===== config.mk =====
export PLATFORM = asap7
export DESIGN_NAME = input_debouncer
export DESIGN_NICKNAME = d
export VERILOG_FILES = /design/src/rtl/input_debouncer.sv
export SDC_FILE = /design/constraint.sdc
export NUM_CORES = 1
export LEC_CHECK = 0
export ABC_AREA = 1
export BUFFER_PORTS_ARGS = -buffer_cell BUFx3_ASAP7_75t_R
export CORE_AREA = 1 1 5.1 5.3
export CORNER = BC
export CTS_BUF_LIST = BUFx8_ASAP7_75t_R
export DETAILED_ROUTE_END_ITERATION = 12
export DIE_AREA = 0 0 6.1 6.3
export GPL_TIMING_DRIVEN = 0
export PLACE_DENSITY = 0.59
export SETUP_SLACK_MARGIN = 40.0
export SLEW_MARGIN = 20
export SYNTH_ARGS = -nofsm -noshare
export SYNTH_HDL_FRONTEND = slang
export SYNTH_SLANG_ARGS = --single-unit
export TNS_END_PERCENT = 10

===== constraint.sdc =====
# times in ps, capacitances in fF
create_clock -name clk -period 293 [get_ports clk]
set_input_delay 14.65 -clock clk [delete_from_list [all_inputs] [get_ports clk]]
set_output_delay 14.65 -clock clk [all_outputs]
set_load 0.5 [all_outputs]

===== src/rtl/input_debouncer.sv =====
// input_debouncer: synchronizer chain followed by a 4-state stability FSM that turns a raw,
// bouncy level input into a clean, clock-synchronous level with one transition per
// physical press/release.
// Optional feature: define DEBOUNCE_GLITCH_CNT_EN to add a saturating count of rejected
// transitions on port glitch_cnt.
module input_debouncer #(
    parameter int SYNC_STAGES     = 2,
    parameter int DEBOUNCE_CYCLES = 4
`ifdef DEBOUNCE_GLITCH_CNT_EN
    ,
    parameter int GLITCH_W        = 8
`endif
) (
    input  logic                clk,
    input  logic                rst,
    input  logic                in,
    output logic                out,
    output logic                busy
`ifdef DEBOUNCE_GLITCH_CNT_EN
    ,
    output logic [GLITCH_W-1:0] glitch_cnt
`endif
);

    localparam int CNT_W = $clog2(DEBOUNCE_CYCLES + 1);
    localparam logic [CNT_W-1:0] CNT_LAST = CNT_W'(DEBOUNCE_CYCLES - 1);
    localparam logic [CNT_W-1:0] CNT_ONE  = CNT_W'(1);

    typedef enum logic [1:0] {
        StLow      = 2'b00,
        StWaitHigh = 2'b01,
        StHigh     = 2'b10,
        StWaitLow  = 2'b11
    } state_e;

    logic [SYNC_STAGES-1:0] sync_q;
    logic                   s;
    state_e                 state_q;
    logic [CNT_W-1:0]       cnt_q;
    logic                   out_q;
    logic                   busy_q;

    assign s    = sync_q[SYNC_STAGES-1];
    assign out  = out_q;
    assign busy = busy_q;

    // Synchronizer chain: shift the raw input toward s.
    always_ff @(posedge clk or posedge rst) begin
        if (rst) begin
            sync_q <= '0;
        end else begin
            sync_q <= {sync_q[SYNC_STAGES-2:0], in};
        end
    end

    // Stability FSM; out/busy are registered alongside the state so they never glitch.
    always_ff @(posedge clk or posedge rst) begin
        if (rst) begin
            state_q <= StLow;
            cnt_q   <= '0;
            out_q   <= 1'b0;
            busy_q  <= 1'b0;
        end else begin
            unique case (state_q)
                StLow: begin
                    if (s) begin
                        if (DEBOUNCE_CYCLES == 1) begin
                            state_q <= StHigh;
                            out_q   <= 1'b1;
                        end else begin
                            state_q <= StWaitHigh;
                            cnt_q   <= CNT_ONE;
                            busy_q  <= 1'b1;
                        end
                    end
                end
                StWaitHigh: begin
                    if (s) begin
                        if (cnt_q == CNT_LAST) begin
                            state_q <= StHigh;
                            cnt_q   <= '0;
                            out_q   <= 1'b1;
                            busy_q  <= 1'b0;
                        end else begin
                            cnt_q <= cnt_q + CNT_ONE;
                        end
                    end else begin
                        // Candidate rise did not hold long enough: fall back to LOW.
                        state_q <= StLow;
                        cnt_q   <= '0;
                        busy_q  <= 1'b0;
                    end
                end
                StHigh: begin
                    if (!s) begin
                        if (DEBOUNCE_CYCLES == 1) begin
                            state_q <= StLow;
                            out_q   <= 1'b0;
                        end else begin
                            state_q <= StWaitLow;
                            cnt_q   <= CNT_ONE;
                            busy_q  <= 1'b1;
                        end
                    end
                end
                StWaitLow: begin
                    if (!s) begin
                        if (cnt_q == CNT_LAST) begin
                            state_q <= StLow;
                            cnt_q   <= '0;
                            out_q   <= 1'b0;
                            busy_q  <= 1'b0;
                        end else begin
                            cnt_q <= cnt_q + CNT_ONE;
                        end
                    end else begin
                        // Candidate fall did not hold long enough: fall back to HIGH.
                        state_q <= StHigh;
                        cnt_q   <= '0;
                        busy_q  <= 1'b0;
                    end
                end
                default: begin
                    state_q <= StLow;
                    cnt_q   <= '0;
                    out_q   <= 1'b0;
                    busy_q  <= 1'b0;
                end
            endcase
        end
    end

`ifdef DEBOUNCE_GLITCH_CNT_EN
    logic                abort;
    logic [GLITCH_W-1:0] glitch_q;

    assign abort      = ((state_q == StWaitHigh) && !s) || ((state_q == StWaitLow) && s);
    assign glitch_cnt = glitch_q;

    // Count aborted qualifications, saturating at all-ones.
    always_ff @(posedge clk or posedge rst) begin
        if (rst) begin
            glitch_q <= '0;
        end else if (abort && (glitch_q != '1)) begin
            glitch_q <= glitch_q + GLITCH_W'(1);
        end
    end
`endif

endmodule


* After elaboration in Yosys (flattened, before gate mapping)
Cells that the tools add are included.
W data, S select, Z words.
** Word-level totals
- Bits in latches :: 0
- RAM bits :: 0
- ROM bits :: 0
- Output and inout bits :: 2
- Register bits :: 9
- Logic and storage cells :: 47
- Input bits :: 3
- Memories kept :: 0
** Operators by class
- Multiply operators :: 0
- Reduce and logical (&&, ||, !) cells :: 5
- Divide/modulo/power cells :: 0
- Multiplexer cells :: 24
- Shifts and indexed selects :: 0
- Bitwise logic cells :: 0
- Equality and inequality tests :: 12
- Add/sub/neg operators :: 1
- Magnitude comparators :: 0
** Operators with widths (number)
- $mux W3 :: 5
- $mux W2 :: 6
- $ne A2 B2 Y1 const B :: 6
- $pmux W3 S4 :: 1
- $mux W1 :: 9
- $pmux W2 S4 :: 1
- $ne A3 B3 Y1 const B :: 2
- $reduce_and A5 Y1 :: 1
- $eq A2 B2 Y1 const B :: 2
- $pmux W1 S4 :: 1
- $reduce_and A4 Y1 :: 1
- $add A3 B1 Y3 const B :: 1
- $eq A3 B2 Y1 const B :: 1
- $eq A2 B1 Y1 const B :: 1
- $logic_not A2 Y1 :: 1
- $pmux W1 S2 :: 1
- $reduce_and A2 Y1 :: 1
- $reduce_bool A2 Y1 :: 1

* Longest topological paths before layout
Gate-level depths: netlist of run 1.
- Word-level depth :: 4
- Mapped depth :: 5
- Gate-level depth less buffers :: 5

* Least setup slack after synthesis of run 1
No wires, ideal clock.
- Kind :: reg2reg
- Start :: reg sync_q[1]
- End :: reg cnt_q[1]
- Setup time :: 15.0 ps
- Clock period less this slack :: 132.8 ps
- Cell stages (with the launch flop) :: 5
- Setup slack :: 160.2 ps
- Path buffers :: 0
- Data arrival time :: 117.8 ps
- Data required time :: 278.0 ps
- Path through :: DFFASRHQNx1 -> XNOR2x1 -> INVx4 -> NAND2x2 -> OAI21x1
** Between the ends
- Word-level cells in the longest chain between the ends :: 2
- Elaborated cells between the ends (all ways) :: 6
- Those cells by class :: eq/ne (2); mux (3); reduce/logical (1)
** RTL lines
- start: declaration :: line 36 : logic [SYNC_STAGES-1:0] sync_q;
- start signal: assignment :: line 52 : sync_q <= {sync_q[SYNC_STAGES-2:0], in};
- $mux W3 (tied with other cells) :: line 107 : if (!s) begin
- $pmux W3 S4 / $reduce_and A2 Y1 (equally long branches)
- end signal: assignment :: line 85 : cnt_q <= cnt_q + CNT_ONE;
- end signal: assignment :: line 114 : cnt_q <= cnt_q + CNT_ONE;
- end: declaration :: line 39 : logic [CNT_W-1:0] cnt_q;
Parallel ways exist; a longest one is shown, timed or not.
A chain may end at the register's enable or synchronous reset.

* Worst setup path after layout of run 1
Ends and elaborated chain as after synthesis.

==> out/metrics.cfg, run 1 <==
[status]
status=complete, no violations

[floorplanning]
core_sq_um=16.4
dieWidth_microns=6.10
die_area_sq_um=38.4
start_util_pct=41.6
die_h_microns=6.30
std_cell_rows=15
ios=5

[clock_tree]
numCtsBuffers=3
cts_max_path_buffers=2
cts_setup_buffers=0
clk_latency_ps=32
cts_tree=built
root_buffer=BUFx8
htreeDepth=1
clock_sinks=9
clk_pin_slew_worst_paths_ps=8

[sta]
hold_viol=0
drv_slew=0
finalSetupTns_ps=0
finalCriticalPeriod_ps=140
slew_headroom_pct=81.9
min_period_over_period_pct=47.8
fmax_ghz=7.15
rsz0062_at_grt=no
worst_pin_slew_ps=57.8
fin_skew_ps=0.892
setup_viol=0

[synthesis]
synthCells=44
mappedNetlistArea_sq_um=6.82
ys_seq_area_share_pct=50.0
synth-seq-cells=9
avgSynthCellArea_sq_um=0.155
synth_cell_type_count=15
yosysWarnings=1

[power]
ir_worst_vdd_mv=4.14
combPwrFrac_pct=42.7
p_int_w=0.000156
seq_power_share_pct=31.0
cellPowerDensity_mw_per_mm2=27500
swShare_pct=38.3
leakagePower_nw=4.06
switchingPower_w=0.0000968
clockPowerShare_pct=26.3
fin_total_pwr_w=0.000253

[route]
routed_wirelength_microns=89
drtIter0Drc=9
remaining_drc_errors=0
vias=403
postRouteAntennaNets=0
vias_per_cell=4.33
wl_per_cell_microns=0.957
first_pass_iters=2

[global_routing]
overflow=0
gr-max-usage-layer=M3
use_m3_pct=6.35
use_m2_pct=6.13
grt_max_degree=10
grt_pass1_vias=380
use_m4_pct=2.29
grt_pass1_wl_microns=156
grt_use_total_pct=3.55

[worst_setup_path]
crit_type=reg -> reg
critPathArrivalTime_ps=158
cp-start-kind=flip-flop
ff2ff_setup_slack_ps=153
cp.required_ps=311
cp_max_fo=5
cp-end-kind=flip-flop

[final_layout]
fin_nets=67
n_antenna_cell=0
syn_to_final_growth_pct=34.8
stdcell_count=93
drive_gt1_share_pct=30.2

[placed_design]
portBuffers=4
post-dp-hpwl_microns=72.5
dpl.cell_count=86
gp_congestion=0.459

[worst_hold_path]
hp-class=in -> async

[job]
drv_cap=0

layout by cell type, fill, tap and decap left out, types with 2 or more instances in the layout:
cell         n
INVx1        9
DFFASRHQNx1  9
TIEHIx1      9
NOR2x1       4
AOI21x1      4
BUFx3        4
NAND3x1      3
NAND2x1      3
NAND2x2      3
BUFx8        3
BUFx2        3
OAI21x1      2
flip-flops by register name, indices dropped and copies added (netlist names):
| register | flops |
|---|---|
| out | 1 |
| sync_q | 2 |
| state_q | 2 |
| busy | 1 |
| cnt_q | 3 |
cells in the mapped netlist:
cell | n | area [sq um]
BUFx6f | 1 | 0.146
INVx1 | 9 | 0.394
DFFASRHQNx1 | 9 | 3.41
TIEHIx1 | 1 | 0.0437
NAND2x2 | 3 | 0.437
XNOR2x1 | 1 | 0.175
INVx4 | 1 | 0.0875
AND2x2 | 1 | 0.0875
NAND2x1 | 3 | 0.262
AOI21x1 | 4 | 0.467
OAI21x1 | 2 | 0.233
OA21x2 | 1 | 0.102
NOR2x2 | 1 | 0.146
NOR2x1 | 4 | 0.350
NAND3x1 | 3 | 0.481
power by group through the flow:
stage | clock network [W] | logic [W] | registers (W)
after floorplan | 0 | 0.0000934 | 0.0000774
after global placement | 0 | 0.000107 | 0.0000787
after detailed placement | 0 | 0.000108 | 0.0000792
after CTS | 0.0000672 | 0.000109 | 0.0000786
after global routing | 0.0000686 | 0.000112 | 0.0000793
final | 0.0000664 | 0.000108 | 0.0000783
routing by layer:
| layer | up-vias | routed length, microns | part of all wire [%] |
|---|---|---|---|
| M2 | 218 | 31 | 35 |
| M1 | 157 | - | - |
| M3 | 20 | 45 | 51 |
| M4 | 8 | 8 | 9.0 |
| M6 | 0 | 0 | 0 |
| M5 | 0 | 4 | 4.5 |
| M7 | - | 0 | 0 |
logic make-up (layout without fill, tap and decap cells):
group                     count (synthesis)  in the layout  share of synthesized area (%)
other                                     1              9                          0.641
xor gates and xnor gates                  1              1                           2.56
DFF                                       9              9                           50.0
AOI/OAI and AO/OA                         7              7                           11.8
buffers and inverters                    11             22                           9.19
and+or+nand+nor                          15             15                           25.9
worst max-delay path, cell delays in order, from the launching register on:
cell and delay [ps]:
DFFASRHQNx1 56, XNOR2x1 36, INVx4 14, NAND2x2 9, OAI21x1 10
per-stage QoR:
| step | hold slack (ps) | setup WS (ps) | util, % | cell area (sq um) |
|---|---|---|---|---|
| after floorplan | 4.68 | 160 | - | 7.17 |
| after global placement | 14.9 | 155 | 51.2 | 8.40 |
| after detailed placement | 15.1 | 155 | 51.2 | 8.40 |
| after CTS | 4.74 | 153 | 56.1 | 9.20 |
| after global routing | 4.65 | 149 | 56.1 | 9.20 |
| final | 4.54 | 153 | 56.1 | 9.20 |
final timing paths:
| path | from | to | depth (start not counted) |
|---|---|---|---|
| max | sync_q[1]$_DFF_PP0_ | cnt_q[1]$_DFFE_PP0P_ | 4 |
| min | rst | state_q[0]$_DFFE_PP0P_ | 3 |
| max reg2reg | sync_q[1]$_DFF_PP0_ | cnt_q[1]$_DFFE_PP0P_ | 4 |
| min reg2reg | sync_q[0]$_DFF_PP0_ | sync_q[1]$_DFF_PP0_ | 1 |
| max in group asynchronous | rst | cnt_q[0]$_DFFE_PP0P_ | 3 |
| min in group clk | in | sync_q[0]$_DFF_PP0_ | 3 |
layout make-up:
class | count | area [sq um]
clock buffers | 3 | 0.525
tie cells | 9 | 0.394
multi-input cells | 23 | 2.74
flip-flops and latches | 9 | 3.41
plain buffers | 1 | 0.146
clock inverters | 1 | 0.0583
repair buffers | 7 | 0.569
inverters | 10 | 0.481
well taps | 30 | 0.875
fillers | 90 | 7.20
repair_timing:
action | in CTS | in global routing
hold endpoints to repair | 10 | 0
hold buffers | 3 | 0
gates resized for setup | 0 | 0
Note: power is estimated with default switching activity, not from simulation.
==> run 2: changes to the inputs <==
Settings changed: ABC_AREA 1 to 0, PLACE_DENSITY 0.59 to 0.56.
Clock period 293 ps to 140 ps, I/O delays scaled along.
==> run 2 against run 1 <==
Critical endpoint unchanged. Maximum frequency is 6.0% higher. Worst hold slack improved by 4.8 ps. Clock-buffer cell count did not move. Highest routed layer unchanged. Combinational power rose by 99%. Final cell count is 3.2% higher.
==> out/metrics.cfg, run 2 <==
[final_layout]
seq_area_sq_um=3.41  ; unchanged
regMostFlops=cnt_q
fin_nets=70  ; +4.5%
top_regs=cnt_q: 3 flops, state_q: 2 flops, sync_q: 2 flops
fillers=101  ; +12%
largest_register_ffs=3  ; unchanged
layout_common_cells=BUFx3 (10), DFFASRHQNx1 (9), TIEHIx1 (9)
multi_input_area_sq_um=2.51  ; -8.5%
syn_to_final_growth_pct=48.4
finish.utilization_pct=56.7  ; +0.62 points
n_antenna_cell=0  ; unchanged
drive_gt1_share_pct=40.9  ; +11 points
mostFrequentLayoutCell=BUFx3

[synthesis]
async_reset_ff_share_pct=100  ; unchanged
synth_compound_area_share_pct=13.0  ; +1.3 points
yosysTopAreaCell=DFFASRHQNx1
synthCells=39  ; -11%
avgSynthCellArea_sq_um=0.161  ; +3.7%
synth_flop_cell=DFFASRHQNx1
synth_commonest_cells=DFFASRHQNx1 (9), INVx1 (7), OA21x2 (3)
ys_seq_area_share_pct=54.4  ; +4.4 points
synth_comb_area_leader=simple AND/OR/NAND/NOR gates
synth-xor-area-share_pct=8.14  ; +5.6 points
synth_most_common_cell=DFFASRHQNx1
synth-seq-cells=9  ; unchanged
synth_adder_area_share_pct=0  ; unchanged
synth.area.top_cells=DFFASRHQNx1 (54%), INVx1 (4.9%), OA21x2 (4.9%), AOI21x1 (3.7%), AND2x2 (2.8%)
yosysTopAreaCellShare_pct=54.4  ; +4.4 points
synth_cell_type_count=19  ; +4
yosysWarnings=1  ; unchanged
mappedNetlistArea_sq_um=6.27  ; -8.1%
synth-simple-area-share_pct=18.8  ; -7.0 points

[clock_tree]
htreeDepth=1  ; unchanged
clk_pin_slew_worst_paths_ps=8  ; about the same
numCtsBuffers=3  ; unchanged
cts_tree=built
cts_max_path_buffers=2  ; unchanged
root_buffer=BUFx8
clk_latency_ps=32  ; about the same
clock_sinks=9  ; unchanged

[power]
swShare_pct=31.3  ; -7.1 points
seq_power_share_pct=31.7  ; +0.7 points
cellPowerDensity_mw_per_mm2=55100  ; +100%
ir_worst_vdd_mv=10.0  ; +140%
p_int_w=0.000352  ; +130%
switchingPower_w=0.000160  ; +66%
combPwrFrac_pct=41.9  ; -0.8 points
leakagePower_nw=4.31  ; +6.1%
clockPowerShare_pct=26.4  ; about the same
fin_total_pwr_w=0.000513  ; +100%

[floorplanning]
ios=5  ; unchanged
dieWidth_microns=6.10  ; unchanged
start_util_pct=38.2  ; -3.4 points
die_h_microns=6.30  ; unchanged
core_sq_um=16.4  ; unchanged
std_cell_rows=15  ; unchanged
die_area_sq_um=38.4  ; unchanged

[sta]
drv_slew=0  ; unchanged
hold_viol=0  ; unchanged
rsz0062_at_grt=yes
holdWs_ps=9.31  ; +4.77 ps
slew_headroom_pct=83.0  ; +1.1 points
finalSetupTns_ps=0  ; unchanged
finalCriticalPeriod_ps=132  ; -7.91 ps
worst_pin_slew_ps=54.4  ; -3.40 ps
min_period_over_period_pct=94.3  ; +47 points
fmax_ghz=7.57  ; +6.0%
setup_viol=0  ; unchanged
fin_skew_ps=0.627  ; -0.265 ps

[route]
postRouteAntennaNets=0  ; unchanged
vias=430  ; +6.7%
drtIter0Drc=4  ; -5
first_pass_iters=2  ; unchanged
wl_per_cell_microns=1.04  ; +8.8%
remaining_drc_errors=0  ; unchanged
routed_wirelength_microns=100  ; +12%
vias_per_cell=4.48  ; +3.4%

[global_routing]
use_m4_pct=2.52  ; +0.23 points
overflow=0  ; unchanged
use_m2_pct=6.99  ; +0.86 points
gr-max-usage-layer=M3
grt_max_degree=10  ; unchanged
use_m3_pct=7.24  ; +0.90 points
grt_pass1_vias=421  ; +11%
grt_pass1_wl_microns=175  ; +12%
grt_use_total_pct=3.76  ; +0.22 points

[placed_design]
portBuffers=4  ; unchanged
gp_congestion=0.459  ; about the same
post-dp-hpwl_microns=71.4  ; -1.5%

[worst_setup_path]
cp.required_ps=158  ; -153 ps
cp_max_fo=4  ; -1
critPathArrivalTime_ps=150  ; -8 ps
cp-start-kind=flip-flop
cp-end-kind=flip-flop
crit_type=reg -> reg

[worst_hold_path]
hp-class=in -> async

[job]
drv_cap=0  ; unchanged

[status]
status=complete, no violations

run 2: cell count changes after synthesis, sizes merged, moves of 2 or more:
cell	delta
OA21	+2
NAND3	-3
INV	-3
OAI21	-2
AOI21	-2
OR3	+3
NOR2	-4
NAND2	-3
run 2: worst max-delay path, cell delays in order (launching register included):
cell and delay (ps):
DFFASRHQNx1 52, XOR2x1 28, OR3x2 30, NAND2x2 8
run 2: metrics by stage:
| stage | std cells | setup WS (ps) | area (sq um) |
|---|---|---|---|
| 2_1_floorplan | 47 | 7.88 | 6.62 |
| 3_3_place_gp | 81 | 3.65 | 7.84 |
| 3_5_place_dp | 81 | 2.67 | 7.84 |
| 4_1_cts | 94 | 6.86 | 9.13 |
| 5_1_grt | 96 | 4.46 | 9.30 |
| 6_report | 96 | 7.96 | 9.30 |
run 2: power by group through the flow:
stage / Sequential (W) / Combinational [W] / Clock (W)
floorplan: 0.000165 / 0.000148 / 0
global placement: 0.000168 / 0.000168 / 0
detailed placement: 0.000169 / 0.000171 / 0
CTS: 0.000165 / 0.000196 / 0.000136
global route: 0.000165 / 0.000224 / 0.000141
finish: 0.000163 / 0.000215 / 0.000135
run 2: area by class of cell:
type | instances | area share [%]
repair buffers | 15 | 13.3
inverters | 7 | 3.29
clock buffers | 3 | 5.64
well taps | 30 | 9.40
clock inverters | 1 | 0.470
tie cells | 9 | 4.23
flip-flops and latches | 9 | 36.7
multi-input cells | 22 | 27.0
run 2: metal layers:
metal	up-vias	wire length (microns)
M1	168	-
M7	-	0
M6	0	0
M3	24	53
M5	0	3
M4	3	9
M2	235	33
run 2: kinds of logic (layout without fill, tap and decap cells):
logic type	after synthesis	count (layout)
AOI/OAI and AO/OA	7	7
other	1	9
and+or+nand+nor	12	12
xor gates and xnor gates	3	3
DFF	9	9
buffers and inverters	7	26
run 2: repair_timing:
item                                   in CTS  in global routing
gates resized for setup                     0                  0
pin swaps                                   3                  5
setup endpoints to repair                   9                  9
hold buffers                                5                  0
setup buffers                               4                  2
endpoints found under the hold margin      10                  0
run 2: final timing paths:
path                                         from              endpoint  slack, ps  cells past startpoint
min in group clk                               in   sync_q[0]$_DFF_PP0_         10                      4
min reg2reg                   sync_q[0]$_DFF_PP0_   sync_q[1]$_DFF_PP0_         32                      1
min                                           rst      busy$_DFFE_PP0P_          9                      4
max in group asynchronous                     rst  cnt_q[2]$_DFFE_PP0P_        120                      4
max reg2reg                state_q[1]$_DFFE_PP0P_  cnt_q[1]$_DFFE_PP0P_          8                      3
max                        state_q[1]$_DFFE_PP0P_  cnt_q[1]$_DFFE_PP0P_          8                      3
==> run 3: changes to the inputs <==
Settings changed: CELL_PAD_IN_SITES_DETAIL_PLACEMENT from default to 1, CELL_PAD_IN_SITES_GLOBAL_PLACEMENT from default to 2, PLACE_DENSITY 0.56 to 0.74.
==> run 3 against run 2 <==
Utilization fell by 1.6 points. Die area is the same. Clock-buffer cell count unchanged. Via count is 5.1% lower. Maximum frequency down 3.8%. Highest routed layer unchanged. First-iteration DRC count is 100% lower. Largest cell class unchanged. Worst hold slack better by 0.10 ps. Total power shrank 2.8%.
==> out/metrics.cfg, run 3 (synthesis results as in run 2) <==
[status]
status=complete, no violations

[floorplanning]
start_util_pct=38.2  ; unchanged
die_area_sq_um=38.4  ; unchanged
core_sq_um=16.4  ; unchanged
dieWidth_microns=6.10  ; unchanged
die_h_microns=6.30  ; unchanged
ios=5  ; unchanged
std_cell_rows=15  ; unchanged

[worst_setup_path]
critPathArrivalTime_ps=156  ; +6 ps
crit_type=reg -> reg
cp-end-kind=flip-flop
crit_start=sync_q[1]$_DFF_PP0_
worstReg2RegStart=sync_q[1]$_DFF_PP0_
r2r_cells=3  ; unchanged
cp_max_fo=4  ; unchanged
crit_chain=XOR2x1 -> OR3x2 -> NAND2x2
cp_slowest_cell=DFFASRHQNx1
cp-start-kind=flip-flop
slowest_delay_ps=55  ; +3 ps
cp.required_ps=158  ; about the same

[sta]
hold_viol=0  ; unchanged
fmax_ghz=7.29  ; -3.8%
worst_pin_slew_ps=54.6  ; +0.232 ps
min_period_over_period_pct=98.0  ; +3.7 points
fin_skew_ps=0.726  ; +0.0987 ps
finalSetupTns_ps=0  ; unchanged
drv_slew=0  ; unchanged
rsz0062_at_grt=yes
finalCriticalPeriod_ps=137  ; +5.22 ps
setup_viol=0  ; unchanged
slew_headroom_pct=82.9  ; about the same
setup_ws_ps=2.74  ; -5.22 ps

[global_routing]
overflow=0  ; unchanged
grt_pass1_wl_microns=205  ; +17%
grt_pass1_vias=438  ; +4.0%
grt_max_degree=10  ; unchanged
grt_use_total_pct=4.44  ; +0.67 points

[route]
wl_per_cell_microns=1.24  ; +19%
remaining_drc_errors=0  ; unchanged
drtIter0Drc=0  ; -4
postRouteAntennaNets=0  ; unchanged
routed_wirelength_microns=115  ; +15%
first_pass_iters=1  ; -1
vias=408  ; -5.1%
vias_per_cell=4.39  ; -2.1%

[power]
cellPowerDensity_mw_per_mm2=55100  ; about the same
ir_worst_vdd_mv=12.4  ; +23%
fin_total_pwr_w=0.000498  ; -2.8%
leakagePower_nw=4.12  ; -4.4%

[clock_tree]
clk_pin_slew_worst_paths_ps=8  ; about the same
clk_latency_ps=32  ; about the same
clock_sinks=9  ; unchanged
cts_tree=built
root_buffer=BUFx8
htreeDepth=1  ; unchanged
cts_max_path_buffers=2  ; unchanged
numCtsBuffers=3  ; unchanged

[final_layout]
layout_common_cells=DFFASRHQNx1 (9), TIEHIx1 (9), INVx1 (8)
fin_nets=67  ; -4.3%
largest_register_ffs=3  ; unchanged
n_antenna_cell=0  ; unchanged
top_regs=cnt_q: 3 flops, state_q: 2 flops, sync_q: 2 flops
syn_to_final_growth_pct=44.2
stdcell_area_sq_um=9.04  ; -2.8%
drive_gt1_share_pct=38.1  ; -2.8 points
regMostFlops=cnt_q
finish.utilization_pct=55.1  ; -1.6 points

[job]
drv_cap=0  ; unchanged

[worst_hold_path]
hp-class=in -> async

[placed_design]
gp_congestion=0.464  ; +1.1%
post-dp-hpwl_microns=84.6  ; +18%
portBuffers=4  ; unchanged
placed_area_sq_um=7.84  ; unchanged
post-place-ws_ps=0.326  ; -2.35 ps

==> run 3: cell types whose count changed in the layout (fill, tap and decap cells not counted) <==
| cell | previous run | this run |
|---|---|---|
| BUFx3 | 10 | 7 |
==> run 3: worst paths after layout <==
| kind | slack [ps] | to |
|---|---|---|
| max | 3 | cnt_q[1]$_DFFE_PP0P_ |
| min | 9 | busy$_DFFE_PP0P_ |
| max reg2reg | 3 | cnt_q[1]$_DFFE_PP0P_ |
| min reg2reg | 33 | sync_q[1]$_DFF_PP0_ |
| max in group asynchronous | 120 | cnt_q[2]$_DFFE_PP0P_ |
| min in group clk | 11 | sync_q[0]$_DFF_PP0_ |
==> run 3: area by class of cell <==
class                           count  area (sq um)
Clock buffer                        3         0.525
Clock inverter                      1        0.0437
Fill cell                         116          7.36
Inverter                            7         0.306
Multi-Input combinational cell     22          2.51
Sequential cell                     9          3.41
Tap cell                           30         0.875
Tie cell                            9         0.394
Timing Repair Buffer               12         0.977
==> run 3: power breakdown <==
part / switching (W) / internal (W)
Sequential: 0.0000417 / 0.000126
Combinational: 0.0000819 / 0.000114
Clock: 0.0000370 / 0.0000982
==> run 3: per-stage QoR <==
stage          hold WS, ps  cells
6_report              9.41     93
5_1_grt               10.7     93
4_1_cts               9.64     92
3_5_place_dp          7.32     81
3_3_place_gp          7.24     81
2_1_floorplan        -2.97     47
==> run 3: metal layers <==
metal | vias up | wire length (microns) | track usage [%]
M5 | 0 | 1 | 1.31
M2 | 229 | 42 | 8.85
M4 | 4 | 7 | 2.52
M3 | 12 | 63 | 9.03
M1 | 163 | - | -
M6 | 0 | 0 | 0
M7 | - | 0 | 0
==> run 3: timing repair <==
action	in CTS	in global routing
pin swaps	5	2
setup buffers	2	1
setup endpoints to repair	9	9
hold endpoints to repair	10	0
resized for setup	0	0
hold buffers	5	0
==> run 3: worst max-delay path, delay by kind of cell, from the launching register on <==
kind / cells / cell delay (ps)
xor gates and xnor gates: 1 / 29
DFF: 1 / 55
and+or+nand+nor: 2 / 39
